$ cat config.mk
export PLATFORM = asap7
export DESIGN_NAME = hilo_pipe_flat
export DESIGN_NICKNAME = d
export VERILOG_FILES = /design/src/rtl/hilo_pipe_if.sv /design/src/rtl/hilo_pipe.sv /design/src/flat_wrapper.sv
export SDC_FILE = /design/constraint.sdc
export NUM_CORES = 1
export LEC_CHECK = 0
export BUFFER_PORTS_ARGS = -buffer_cell BUFx4_ASAP7_75t_R
export CAP_MARGIN = 20
export CORE_MARGIN = 1.2
export CORE_UTILIZATION = 47
export CORNER = BC
export DETAILED_ROUTE_END_ITERATION = 12
export HOLD_SLACK_MARGIN = 15.0
export PLACE_DENSITY = 0.77
export REMOVE_ABC_BUFFERS = 1
export SETUP_SLACK_MARGIN = 10.0
export SLEW_MARGIN = 30
export SYNTH_ARGS = -nofsm -noshare
export SYNTH_HDL_FRONTEND = slang
export SYNTH_SLANG_ARGS = --single-unit
$ cat constraint.sdc
# times in ps, capacitances in fF
create_clock -name clk -period 120 [get_ports clk]
set_input_delay 12 -clock clk [delete_from_list [all_inputs] [get_ports clk]]
set_output_delay 12 -clock clk [all_outputs]
set_load 1 [all_outputs]
$ cat src/rtl/hilo_pipe_if.sv
// rtl/hilo_pipe_if.sv - HI/LO pipeline bundle between the EX stage and hilo_pipe
interface hilo_pipe_if #(
  parameter int DATA_W = 32
);
  logic [1:0]        stall_i;
  logic              flush_i;
  logic              ex_whilo_i;
  logic [DATA_W-1:0] ex_hi_i;
  logic [DATA_W-1:0] ex_lo_i;
  logic              mem_whilo_o;
  logic [DATA_W-1:0] mem_hi_o;
  logic [DATA_W-1:0] mem_lo_o;
  logic              wb_whilo_o;
  logic [DATA_W-1:0] wb_hi_o;
  logic [DATA_W-1:0] wb_lo_o;
  logic [DATA_W-1:0] hi_o;
  logic [DATA_W-1:0] lo_o;

  modport master (
    output stall_i, flush_i, ex_whilo_i, ex_hi_i, ex_lo_i,
    input  mem_whilo_o, mem_hi_o, mem_lo_o,
    input  wb_whilo_o, wb_hi_o, wb_lo_o, hi_o, lo_o
  );

  modport slave (
    input  stall_i, flush_i, ex_whilo_i, ex_hi_i, ex_lo_i,
    output mem_whilo_o, mem_hi_o, mem_lo_o,
    output wb_whilo_o, wb_hi_o, wb_lo_o, hi_o, lo_o
  );
endinterface

$ cat src/rtl/hilo_pipe.sv
// rtl/hilo_pipe.sv - EX/MEM and MEM/WB HI/LO pipeline with architected HI/LO commit
// Optional: HILO_WB_BYPASS_EN makes hi_o/lo_o write-through the committing WB value.
module hilo_pipe #(
  parameter int DATA_W = 32
) (
  input logic        clk,
  input logic        rst,
  hilo_pipe_if.slave bus
);
  logic              mem_we;
  logic [DATA_W-1:0] mem_hi;
  logic [DATA_W-1:0] mem_lo;
  logic              wb_we;
  logic [DATA_W-1:0] wb_hi;
  logic [DATA_W-1:0] wb_lo;
  logic [DATA_W-1:0] hi_r;
  logic [DATA_W-1:0] lo_r;

  logic mem_bubble;
  logic mem_load;
  logic wb_bubble;

  // EX stalled while MEM advances means nothing valid leaves EX this cycle.
  assign mem_bubble = bus.flush_i || (bus.stall_i == 2'b01);
  assign mem_load   = !bus.stall_i[0];
  assign wb_bubble  = bus.flush_i || bus.stall_i[1];

  always_ff @(posedge clk) begin
    if (!rst) begin
      mem_we <= 1'b0;
      mem_hi <= '0;
      mem_lo <= '0;
      wb_we  <= 1'b0;
      wb_hi  <= '0;
      wb_lo  <= '0;
      hi_r   <= '0;
      lo_r   <= '0;
    end else begin
      if (mem_bubble) begin
        mem_we <= 1'b0;
        mem_hi <= '0;
        mem_lo <= '0;
      end else if (mem_load) begin
        mem_we <= bus.ex_whilo_i;
        mem_hi <= bus.ex_hi_i;
        mem_lo <= bus.ex_lo_i;
      end

      if (wb_bubble) begin
        wb_we <= 1'b0;
        wb_hi <= '0;
        wb_lo <= '0;
      end else begin
        wb_we <= mem_we;
        wb_hi <= mem_hi;
        wb_lo <= mem_lo;
      end

      // The write already in WB commits even under flush.
      if (wb_we) begin
        hi_r <= wb_hi;
        lo_r <= wb_lo;
      end
    end
  end

  assign bus.mem_whilo_o = mem_we;
  assign bus.mem_hi_o    = mem_hi;
  assign bus.mem_lo_o    = mem_lo;
  assign bus.wb_whilo_o  = wb_we;
  assign bus.wb_hi_o     = wb_hi;
  assign bus.wb_lo_o     = wb_lo;

`ifdef HILO_WB_BYPASS_EN
  assign bus.hi_o = wb_we ? wb_hi : hi_r;
  assign bus.lo_o = wb_we ? wb_lo : lo_r;
`else
  assign bus.hi_o = hi_r;
  assign bus.lo_o = lo_r;
`endif
endmodule

$ cat src/flat_wrapper.sv
// flat-port wrapper written by rule: the top's interface ports become plain ports
module hilo_pipe_flat 
#(
  parameter int DATA_W = 32
)
  (clk, rst, bus_stall_i, bus_flush_i, bus_ex_whilo_i, bus_ex_hi_i, bus_ex_lo_i, bus_mem_whilo_o, bus_mem_hi_o, bus_mem_lo_o, bus_wb_whilo_o, bus_wb_hi_o, bus_wb_lo_o, bus_hi_o, bus_lo_o);
  hilo_pipe_if #(.DATA_W(DATA_W)) bus_i ();
  input logic clk;
  input logic rst;
  input wire logic [$bits(bus_i.stall_i)-1:0] bus_stall_i;
  input wire logic [$bits(bus_i.flush_i)-1:0] bus_flush_i;
  input wire logic [$bits(bus_i.ex_whilo_i)-1:0] bus_ex_whilo_i;
  input wire logic [$bits(bus_i.ex_hi_i)-1:0] bus_ex_hi_i;
  input wire logic [$bits(bus_i.ex_lo_i)-1:0] bus_ex_lo_i;
  output wire logic [$bits(bus_i.mem_whilo_o)-1:0] bus_mem_whilo_o;
  output wire logic [$bits(bus_i.mem_hi_o)-1:0] bus_mem_hi_o;
  output wire logic [$bits(bus_i.mem_lo_o)-1:0] bus_mem_lo_o;
  output wire logic [$bits(bus_i.wb_whilo_o)-1:0] bus_wb_whilo_o;
  output wire logic [$bits(bus_i.wb_hi_o)-1:0] bus_wb_hi_o;
  output wire logic [$bits(bus_i.wb_lo_o)-1:0] bus_wb_lo_o;
  output wire logic [$bits(bus_i.hi_o)-1:0] bus_hi_o;
  output wire logic [$bits(bus_i.lo_o)-1:0] bus_lo_o;
  assign bus_i.stall_i = bus_stall_i;
  assign bus_i.flush_i = bus_flush_i;
  assign bus_i.ex_whilo_i = bus_ex_whilo_i;
  assign bus_i.ex_hi_i = bus_ex_hi_i;
  assign bus_i.ex_lo_i = bus_ex_lo_i;
  assign bus_mem_whilo_o = bus_i.mem_whilo_o;
  assign bus_mem_hi_o = bus_i.mem_hi_o;
  assign bus_mem_lo_o = bus_i.mem_lo_o;
  assign bus_wb_whilo_o = bus_i.wb_whilo_o;
  assign bus_wb_hi_o = bus_i.wb_hi_o;
  assign bus_wb_lo_o = bus_i.wb_lo_o;
  assign bus_hi_o = bus_i.hi_o;
  assign bus_lo_o = bus_i.lo_o;
  hilo_pipe #(.DATA_W(DATA_W)) u_core (.clk(clk), .rst(rst), .bus(bus_i));
endmodule
==> run summary, run 1 <==
DR vias/cell - 5.97
Slew @ Worst Pin - 130 ps
CP peak stage delay - 50 ps
clock skew - 4.97 ps
combinational share of power - 0.137
Hold WC Path Type - primary input to flop
Routed WL - 3.37 mm
Power Density - 27500 nW/um^2
placed insts - 1200
dpl ws - -18.6 ps
area of the multi-input gates - 40.8 sq um
Post-Layout Cell Count - 1693
Vias - 10100
fin nets - 1638
vias in the first global route - 9717
Seq. cell area - 56.6 sq um
Pwr Total - 5200 uW
failing checks - setup timing
cell depth of the worst setup path - 4
status - complete, but fails checks
setup TNS - -5542 ps
Worst Setup Path Type - flop to output port
Synth area leaders - DFFHQNx1 (51%), INVx1 (7.7%), OA211x2 (6.7%)
Int Pwr - 3860 uW
Remaining DRCs - 0
final cycle utilization of the critical path - 1.43
worst flop-to-flop path startpoint - u_core.bus.wb_whilo_o$_SDFF_PP0_
layer with the highest usage - M3
std cell rows - 56
synthesized flop and latch total - 194
H-tree Lvls - 4
clock-pin slew on the worst setup and hold paths - 15 ps
share of cells above drive strength 1 - 0.691
Distinct cells, synth - 15
DP HPWL - 1.84 mm
post-route setup slack - -51.1 ps
clock share of power - 0.381
crit end category - output port
CTS tree - built
clk sinks - 194
MaxCap Viol Count - 0
Pins Over Slew Limit - 0
hold path depth - 6
clock tree buffer depth - 2
syn_area_per_cell - 0.132 sq um
Die Ht - 17.7 um
M4 usage - 0.0434
arrival time of the worst setup path - 159 ps
Tot GR Track Use - 0.119
Initial Util - 0.479
cell family with the largest share of critical-path delay - flip-flops
Max FO, Critical Path - 2
Gate Count Post-Synth - 836
IO Pins - 264
crit path launch type - flop
synth warn - 1
final hold violations - 0
routing usage on M3 - 0.275
RSZ-0062 raised after global routing - true
final setup vio count - 260
M2 Usage GRT - 0.218
min cycle time layout - 171 ps
DRT Pass-1 Iters - 3
switching power - 1340 uW
Layout area overhead - 70.9%
switching portion of total power - 0.258
drt wl/cell - 1.99 um
Worst-Skew Late Latency - 64 ps
clock root buffer - BUFx4
leakage power - 0.154 uW
gr ovfl total - 0
Crit. Startpoint - u_core.bus.wb_whilo_o$_SDFF_PP0_
Mapped Area - 111 sq um
DR iter-0 viols - 128
HP Start - bus_ex_lo_i[31]
first-pass GRT wire length - 4.83 mm
cell repeated most along the worst path - BUFx6f
post-route ant nets - 0
Flop pwr share - 0.481
VDD IR max - 13.0 mV
buffers added on ports - 263
gp weighted congestion - 0.543
Fmax - 5840 MHz
Num CTS Buffers - 17
filler cell count - 713
crit-path cells - BUFx6f -> BUFx12f -> INVx3 -> BUFx6f
Slew HR - 0.595
register area share after synthesis - 0.511
largest net degree at the start of global routing - 65
fin util - 0.818
R2R depth - 7
die width - 17.7 um
CP max-delay cell - DFFHQNx3
CP Data Required Time - 108 ps
CP bufs+invs - 4
Yosys top cell by area - DFFHQNx1
core area - 231 sq um
ANT cells - 0
post-synth top area share - 0.511
Die ar. - 315 sq um
## path summary, 6_finish.rpt
path	slack, ps	endpoint
worst max-delay path	-51	bus_wb_whilo_o
worst min-delay path	18	u_core.bus.mem_lo_o[31]$_SDFFE_PP0N_
worst min register to register	38	u_core.bus.wb_hi_o[5]$_SDFF_PP0_
worst max register to register	-51	u_core.bus.hi_o[8]$_SDFFE_PN0P_
## metrics by stage
| step | area [sq um] | hold WS [ps] |
|---|---|---|
| 6_report | 189 | 17.9 |
| 3_3_place_gp | 141 | 36.2 |
| 3_5_place_dp | 141 | 36.5 |
| 5_1_grt | 189 | 15.9 |
| 4_1_cts | 182 | 15.1 |
| 2_1_floorplan | 105 | 24.2 |
## cells in the final DEF (no fill, tap or decap), drive strengths merged
| cell type | instances |
|---|---|
| AND2 | 65 |
| AND3 | 65 |
| BUF | 789 |
| CKINVDC | 1 |
| DFFHQN | 194 |
| INV | 207 |
| NAND2 | 64 |
| NOR2 | 66 |
| OA21 | 65 |
| OA211 | 64 |
| OR3 | 1 |
## area by class of cell
cell class,count,area share
clock buffer,20,0.0197
tap,112,0.0173
timing repair buffer,769,0.391
sequential,194,0.300
inverter,196,0.0478
clock inverter,12,0.00856
multi-input combinational,390,0.216
## synthesized netlist by cell type
master	instances
DFFHQNx1	194
BUFx2	35
BUFx4f	5
INVx1	195
INVx2	1
NAND2x1	64
AND3x1	65
OA21x2	65
OR3x2	1
OA211x2	64
NOR2x2	50
NOR2x1	16
BUFx12f	6
BUFx3	10
AND2x2	65
## worst min-delay path, cell delays in order
cell and delay (ps):
BUFx2 11, BUFx4 17, BUFx2 12, AND2x2 12, BUFx2 12, OA21x2 15
## power groups by stage
stage          clock network [uW]  logic (uW)  registers (uW)
3_3_place_gp                    0         420            2590
3_5_place_dp                    0         422            2590
6_report                     1980         713            2500
5_1_grt                      2050         736            2500
4_1_cts                      1980         661            2500
2_1_floorplan                   0         192            2590
## cells by family after synthesis
kind of cell	synth area share
DFF	0.511
buffers and inverters	0.128
and+or+nand+nor	0.233
AOI/OAI and AO/OA	0.127
## flip-flops by register name (all words and copies together) (netlist names)
| signal | count |
|---|---|
| u_core.bus.mem_hi_o | 32 |
| u_core.bus.wb_lo_o | 32 |
| u_core.bus.hi_o | 32 |
| u_core.bus.mem_lo_o | 32 |
| u_core.bus.wb_hi_o | 32 |
| u_core.bus.lo_o | 32 |
| u_core.bus.mem_whilo_o | 1 |
| u_core.bus.wb_whilo_o | 1 |
## metal layers
metal,vias up,routed length [um]
M3,674,1830
M2,5261,1070
M6,0,0
M1,3990,-
M4,182,319
M7,-,0
M5,2,155
## what timing repair did
item | in CTS | in global routing
hold buffers | 257 | 5
gates cloned | 2 | 0
gates resized for setup | 244 | 50
setup endpoints to repair | 258 | 298
setup buffers | 141 | 61
pin swaps | 13 | 14
endpoints found under the hold margin | 130 | 66
Power figures use the tool's default switching activity.
==> run 2: changes to the inputs <==
TNS_END_PERCENT = 30   (was not set)
==> run 2 against run 1 <==
  * The flow still finishes with violations (setup timing)
  * Cell count shrank 4.4%
  * Setup slack gained 0.95 ps
  * Sequential share of layout area grew 1.2 points
  * Clock power is essentially flat
  * Hold slack is essentially flat
  * First-iteration DRC count grew 13%
  * Clock-buffer cell count is the same
  * Flip-flop and latch count is the same
==> run summary, run 2 (same netlist as run 1, synthesis figures left out) <==
status - complete, but fails checks (unchanged)
failing checks - setup timing (unchanged)
Tot GR Track Use - 0.115 (was 0.119)
Hold WC Path Type - primary input to flop (unchanged)
cell depth of the worst setup path - 4 (unchanged)
switching portion of total power - 0.258 (about the same)
worst flop-to-flop path startpoint - u_core.bus.wb_whilo_o$_SDFF_PP0_ (unchanged)
filler cell count - 788 (was 713)
setup TNS - -5437 ps (was -5542 ps)
IO Pins - 264 (unchanged)
Num CTS Buffers - 17 (unchanged)
clock-pin slew on the worst setup and hold paths - 15 ps (about the same)
CTS tree - built (unchanged)
Die Ht - 17.7 um (unchanged)
Slew HR - 0.649 (was 0.595)
R2R setup slack - -36 ps (was -51 ps)
Remaining DRCs - 0 (unchanged)
Max FO, Critical Path - 2 (unchanged)
crit path launch type - flop (unchanged)
CP bufs+invs - 4 (unchanged)
std cell rows - 56 (unchanged)
CP max-delay cell - DFFHQNx3 (unchanged)
R2R depth - 6 (was 7)
clk sinks - 194 (unchanged)
crit end category - output port (unchanged)
gp weighted congestion - 0.543 (unchanged)
fin util - 0.787 (was 0.818)
Int Pwr - 3840 uW (was 3860 uW)
buffers added on ports - 263 (unchanged)
MaxCap Viol Count - 0 (unchanged)
clock share of power - 0.383 (was 0.381)
most frequent cells in the layout - BUFx2 (253), DFFHQNx1 (193), BUFx4f (171), INVx1 (169), BUFx3 (146) (was BUFx2 (255), BUFx3 (217), DFFHQNx1 (193), BUFx4f (169), INVx1 (166))
Flop pwr share - 0.483 (was 0.481)
DR vias/cell - 6.06 (was 5.97)
drt wl/cell - 2.01 um (was 1.99 um)
Pins Over Slew Limit - 0 (unchanged)
clock tree buffer depth - 2 (unchanged)
vias in the first global route - 9310 (was 9717)
Worst Setup Path Type - flop to output port (unchanged)
share of cells above drive strength 1 - 0.673 (was 0.691)
commonest non-fill, non-tap cell in the layout - BUFx2 (unchanged)
clock root buffer - BUFx4 (unchanged)
CP peak stage delay - 50 ps (about the same)
fin nets - 1563 (was 1638)
end of the worst register-to-register path - u_core.bus.lo_o[31]$_SDFFE_PN0P_ (was u_core.bus.hi_o[8]$_SDFFE_PN0P_)
H-tree Lvls - 4 (unchanged)
final cycle utilization of the critical path - 1.42 (was 1.43)
crit-path cells - BUFx6f -> BUFx12f -> INVx3 -> BUFx6f (unchanged)
Layout area overhead - 64.3% (was 70.9%)
first-pass GRT wire length - 4.64 mm (was 4.83 mm)
worst setup path endpoint - bus_wb_whilo_o (unchanged)
arrival time of the worst setup path - 158 ps (was 159 ps)
final hold violations - 0 (unchanged)
Power Density - 28500 nW/um^2 (was 27500 nW/um^2)
final setup vio count - 259 (was 260)
ANT cells - 0 (unchanged)
Routed WL - 3.26 mm (was 3.37 mm)
VDD IR max - 12.6 mV (was 13.0 mV)
Fmax - 5880 MHz (was 5840 MHz)
post-route ant nets - 0 (unchanged)
combinational share of power - 0.134 (was 0.137)
DP HPWL - 1.84 mm (unchanged)
Die ar. - 315 sq um (unchanged)
cell repeated most along the worst path - BUFx6f (unchanged)
clock skew - 4.98 ps (was 4.97 ps)
DR iter-0 viols - 144 (was 128)
DRT Pass-1 Iters - 4 (was 3)
min cycle time layout - 170 ps (was 171 ps)
largest net degree at the start of global routing - 65 (unchanged)
Worst-Skew Late Latency - 64 ps (about the same)
CP Data Required Time - 108 ps (about the same)
gr ovfl total - 0 (unchanged)
Slew @ Worst Pin - 112 ps (was 130 ps)
die width - 17.7 um (unchanged)
post-route setup slack - -50.2 ps (was -51.1 ps)
Initial Util - 0.479 (unchanged)
Crit. Startpoint - u_core.bus.wb_whilo_o$_SDFF_PP0_ (unchanged)
core area - 231 sq um (unchanged)
RSZ-0062 raised after global routing - true (unchanged)
cell family with the largest share of critical-path delay - flip-flops (unchanged)
Vias - 9808 (was 10100)
leakage power - 0.142 uW (was 0.154 uW)
switching power - 1340 uW (about the same)
==> run 2: metal layers <==
| metal | share of wire | track usage | wire length (um) |
|---|---|---|---|
| M3 | 0.54 | 0.260 | 1750 |
| M4 | 0.097 | 0.0417 | 316 |
| M7 | 0 | 0 | 0 |
| M2 | 0.32 | 0.213 | 1040 |
| M5 | 0.049 | 0.0395 | 158 |
| M6 | 0 | 0 | 0 |
==> run 2: timing repair <==
| item | 4_1_cts | 5_1_grt |
|---|---|---|
| endpoints found under the hold margin | 130 | 5 |
| cloned | 0 | 2 |
| hold buffers | 257 | 2 |
| pin swaps | 0 | 26 |
| gates resized for setup | 220 | 63 |
| setup endpoints to repair | 258 | 295 |
| setup buffers | 85 | 40 |
==> run 2: how the worst min path moves through the flow <==
stage / startpoint / endpoint / slack, ps / cells after the start
2_1_floorplan: rst / u_core.bus.hi_o[0]$_SDFFE_PN0P_ / 24 / 1
6_report: bus_ex_hi_i[6] / u_core.bus.mem_hi_o[6]$_SDFFE_PP0N_ / 18 / 6
5_1_grt: bus_ex_hi_i[6] / u_core.bus.mem_hi_o[6]$_SDFFE_PP0N_ / 15 / 6
4_1_cts: bus_ex_lo_i[31] / u_core.bus.mem_lo_o[31]$_SDFFE_PP0N_ / 15 / 6
3_5_place_dp: u_core.bus.mem_hi_o[11]$_SDFFE_PP0N_ / u_core.bus.wb_hi_o[11]$_SDFF_PP0_ / 37 / 1
3_3_place_gp: u_core.bus.mem_lo_o[31]$_SDFFE_PP0N_ / u_core.bus.wb_lo_o[31]$_SDFF_PP0_ / 36 / 1
==> run 2: power groups by stage <==
stage / logic [uW] / clock network, uW / registers, uW
2_1_floorplan: 192 / 0 / 2590
3_3_place_gp: 420 / 0 / 2590
3_5_place_dp: 422 / 0 / 2590
4_1_cts: 649 / 1980 / 2500
5_1_grt: 717 / 2060 / 2500
6_report: 696 / 1980 / 2500
==> run 2: worst min-delay path: stages <==
cell,delay [ps]
BUFx2,11
BUFx4,17
BUFx2,12
AND2x2,12
BUFx2,12
OA21x2,15
==> run 2: metrics by stage <==
step	cells	cell area (sq um)	setup WS [ps]	hold WS (ps)	power, uW
finish	1618	182	-50.2	17.9	5180
floorplan	780	105	-266	24.2	2790
CTS	1574	176	-52.0	15.1	5130
detailed placement	1200	141	-18.6	36.5	3010
global placement	1200	141	-18.7	36.2	3010
global route	1618	182	-56.7	14.9	5280
==> run 2: cell type report <==
type | instances | area (sq um) | share of cell area
tap | 112 | 3.27 | 0.0180
clock buffer | 20 | 3.72 | 0.0205
sequential | 194 | 56.6 | 0.311
inverter | 196 | 8.98 | 0.0494
clock inverter | 12 | 1.62 | 0.00890
timing repair buffer | 694 | 66.9 | 0.368
multi-input combinational | 390 | 40.7 | 0.224
==> run 3: changes to the inputs <==
CORE_MARGIN = 1.5   (was 1.2)
CORE_UTILIZATION = 50   (was 47)
PLACE_DENSITY = 0.78   (was 0.77)
clock period = 190 ps   (was 120 ps; I/O delays follow)
==> run 3 against run 2 <==
  * The flow now finishes without violations
  * Critical path depth decreased by 2
  * Sequential share of layout area up 4.1 points
  * Register-to-register slack better by 69 ps
  * Routed wire length down 16%
  * Critical path type unchanged
  * Setup slack gained 79 ps
  * Cell count is 12% lower
  * Via count fell by 13%
  * Core utilization decreased by 4.6 points
  * Clock-buffer cell count rose by 1
  * Sequential power shrank 36%
==> run summary, run 3 (same netlist as run 1, synthesis figures left out) <==
Hold WC Path Type - primary input to flop (unchanged)
clock root buffer - BUFx4 (unchanged)
Pwr Total - 3310 uW (was 5180 uW)
drt wl/cell - 1.93 um (was 2.01 um)
H-tree Lvls - 4 (unchanged)
Slew @ Worst Pin - 102 ps (was 112 ps)
buffers added on ports - 263 (unchanged)
M3 wire length - 1.34 mm (was 1.75 mm)
hold path depth - 4 (was 6)
std cell rows - 54 (was 56)
dpl ws - 29.9 ps (was -18.6 ps)
Pins Over Slew Limit - 0 (unchanged)
M4 routed WL - 336 um (was 316 um)
worst flop-to-flop path startpoint - u_core.bus.wb_whilo_o$_SDFF_PP0_ (unchanged)
final hold violations - 0 (unchanged)
fin area - 160 sq um (was 182 sq um)
WL M2 - 913 um (was 1.04 mm)
clock tree buffer depth - 2 (unchanged)
post-route setup slack - 29.1 ps (was -50.2 ps)
CTS tree - built (unchanged)
Tot GR Track Use - 0.104 (was 0.115)
HP Start - bus_stall_i[0] (was bus_ex_hi_i[6])
gp weighted congestion - 0.525 (was 0.543)
ANT cells - 0 (unchanged)
placed cell areas - 138 sq um (was 141 sq um)
clk sinks - 194 (unchanged)
R2R setup slack - 33 ps (was -36 ps)
Post-Layout Cell Count - 1417 (was 1618)
IO Pins - 264 (unchanged)
placed insts - 1177 (was 1200)
Fmax - 6210 MHz
final cycle utilization of the critical path - 0.847
R2R depth - 5 (was 6)
core area - 217 sq um (was 231 sq um)
end of the worst register-to-register path - u_core.bus.lo_o[4]$_SDFFE_PN0P_ (was u_core.bus.lo_o[31]$_SDFFE_PN0P_)
CP Data Required Time - 171 ps (was 108 ps)
MaxCap Viol Count - 0 (unchanged)
largest net degree at the start of global routing - 66 (was 65)
Worst-Skew Late Latency - 63 ps (was 64 ps)
DRT Pass-1 Iters - 4 (unchanged)
Remaining DRCs - 0 (unchanged)
gr ovfl total - 0 (unchanged)
Initial Util - 0.511 (was 0.479)
Power Density - 20600 nW/um^2 (was 28500 nW/um^2)
crit path launch type - flop (unchanged)
min cycle time layout - 161 ps
vias in the first global route - 8247 (was 9310)
DR iter-0 viols - 119 (was 144)
Max FO, Critical Path - 2 (unchanged)
clock-pin slew on the worst setup and hold paths - 15 ps (about the same)
Layout area overhead - 45.0% (was 64.3%)
DR vias/cell - 6.02 (was 6.06)
RSZ-0062 raised after global routing - false (was true)
Routed WL - 2.73 mm (was 3.26 mm)
Num CTS Buffers - 17 (unchanged)
DP HPWL - 1.80 mm (was 1.84 mm)
die width - 17.9 um (was 17.7 um)
most frequent cells in the layout - BUFx4 (264), BUFx2 (206), INVx1 (195), DFFHQNx1 (193) (was BUFx2 (253), DFFHQNx1 (193), BUFx4f (171), INVx1 (169), BUFx3 (146))
post-route ant nets - 0 (unchanged)
Die ar. - 319 sq um (was 315 sq um)
Die Ht - 17.9 um (was 17.7 um)
Vias - 8533 (was 9808)
share of cells above drive strength 1 - 0.593 (was 0.673)
VDD IR max - 7.79 mV (was 12.6 mV)
final setup vio count - 0 (was 259)
post_cts resized - 0 (was 220)
clock skew - 3.71 ps (was 4.98 ps)
arrival time of the worst setup path - 142 ps (was 158 ps)
Slew HR - 0.681 (was 0.649)
fin nets - 1367 (was 1563)
status - completed (was complete, but fails checks)
first-pass GRT wire length - 4.22 mm (was 4.64 mm)
leakage power - 0.111 uW (was 0.142 uW)
crit end category - output port (unchanged)
hold path endpoint - u_core.bus.mem_hi_o[14]$_SDFFE_PP0N_ (was u_core.bus.mem_hi_o[6]$_SDFFE_PP0N_)
commonest non-fill, non-tap cell in the layout - BUFx4 (was BUFx2)
Worst Setup Path Type - flop to output port (unchanged)
## run 3: what timing repair did
| item | in CTS | in global routing |
|---|---|---|
| hold buffers | 205 | 0 |
| setup endpoints to repair | 1 | 0 |
| setup buffers | 4 | 0 |
| hold endpoints to repair | 110 | 0 |
## run 3: power breakdown
group          internal [uW]  switching, uW
clock                    753            621
sequential              1570           19.0
combinational            211            136
## run 3: critical path: stages, from the launching register on
cell	delay (ps)
DFFHQNx1	45
INVx1	14
BUFx4	21
## run 3: routing by layer
metal  global-route usage  vias to the layer above
M7                      0                        -
M6                      0                        0
M5                 0.0356                        2
M4                 0.0519                      164
M3                  0.220                      570
M2                  0.199                     4350
M1                      -                     3447
## run 3: layout make-up
class / count / area [sq um]
flip-flops and latches: 194 / 56.6
fillers: 909 / 56.1
repair buffers: 498 / 45.6
multi-input cells: 390 / 39.9
inverters: 196 / 8.59
clock buffers: 21 / 4.75
well taps: 108 / 3.15
clock inverters: 10 / 1.85
## run 3: metrics by stage
step	util	hold WS, ps	TNS (ps)
after CTS	0.741	15.7	0
after detailed placement	0.639	36.4	0
after global placement	0.639	36.3	0
after global routing	0.741	15.8	0
final	0.741	15.8	0
after floorplan	-	31.2	-15646
## run 3: worst max-delay path by stage
stage                                               from                               to  cells after the start
finish              u_core.bus.mem_hi_o[13]$_SDFFE_PP0N_                 bus_mem_hi_o[13]                      2
global route            u_core.bus.wb_whilo_o$_SDFF_PP0_                   bus_wb_whilo_o                      2
CTS                     u_core.bus.wb_whilo_o$_SDFF_PP0_                   bus_wb_whilo_o                      2
detailed placement      u_core.bus.wb_whilo_o$_SDFF_PP0_  u_core.bus.hi_o[7]$_SDFFE_PN0P_                      3
global placement        u_core.bus.wb_whilo_o$_SDFF_PP0_  u_core.bus.hi_o[7]$_SDFFE_PN0P_                      3
floorplan               u_core.bus.wb_whilo_o$_SDFF_PP0_  u_core.bus.hi_o[0]$_SDFFE_PN0P_                      1
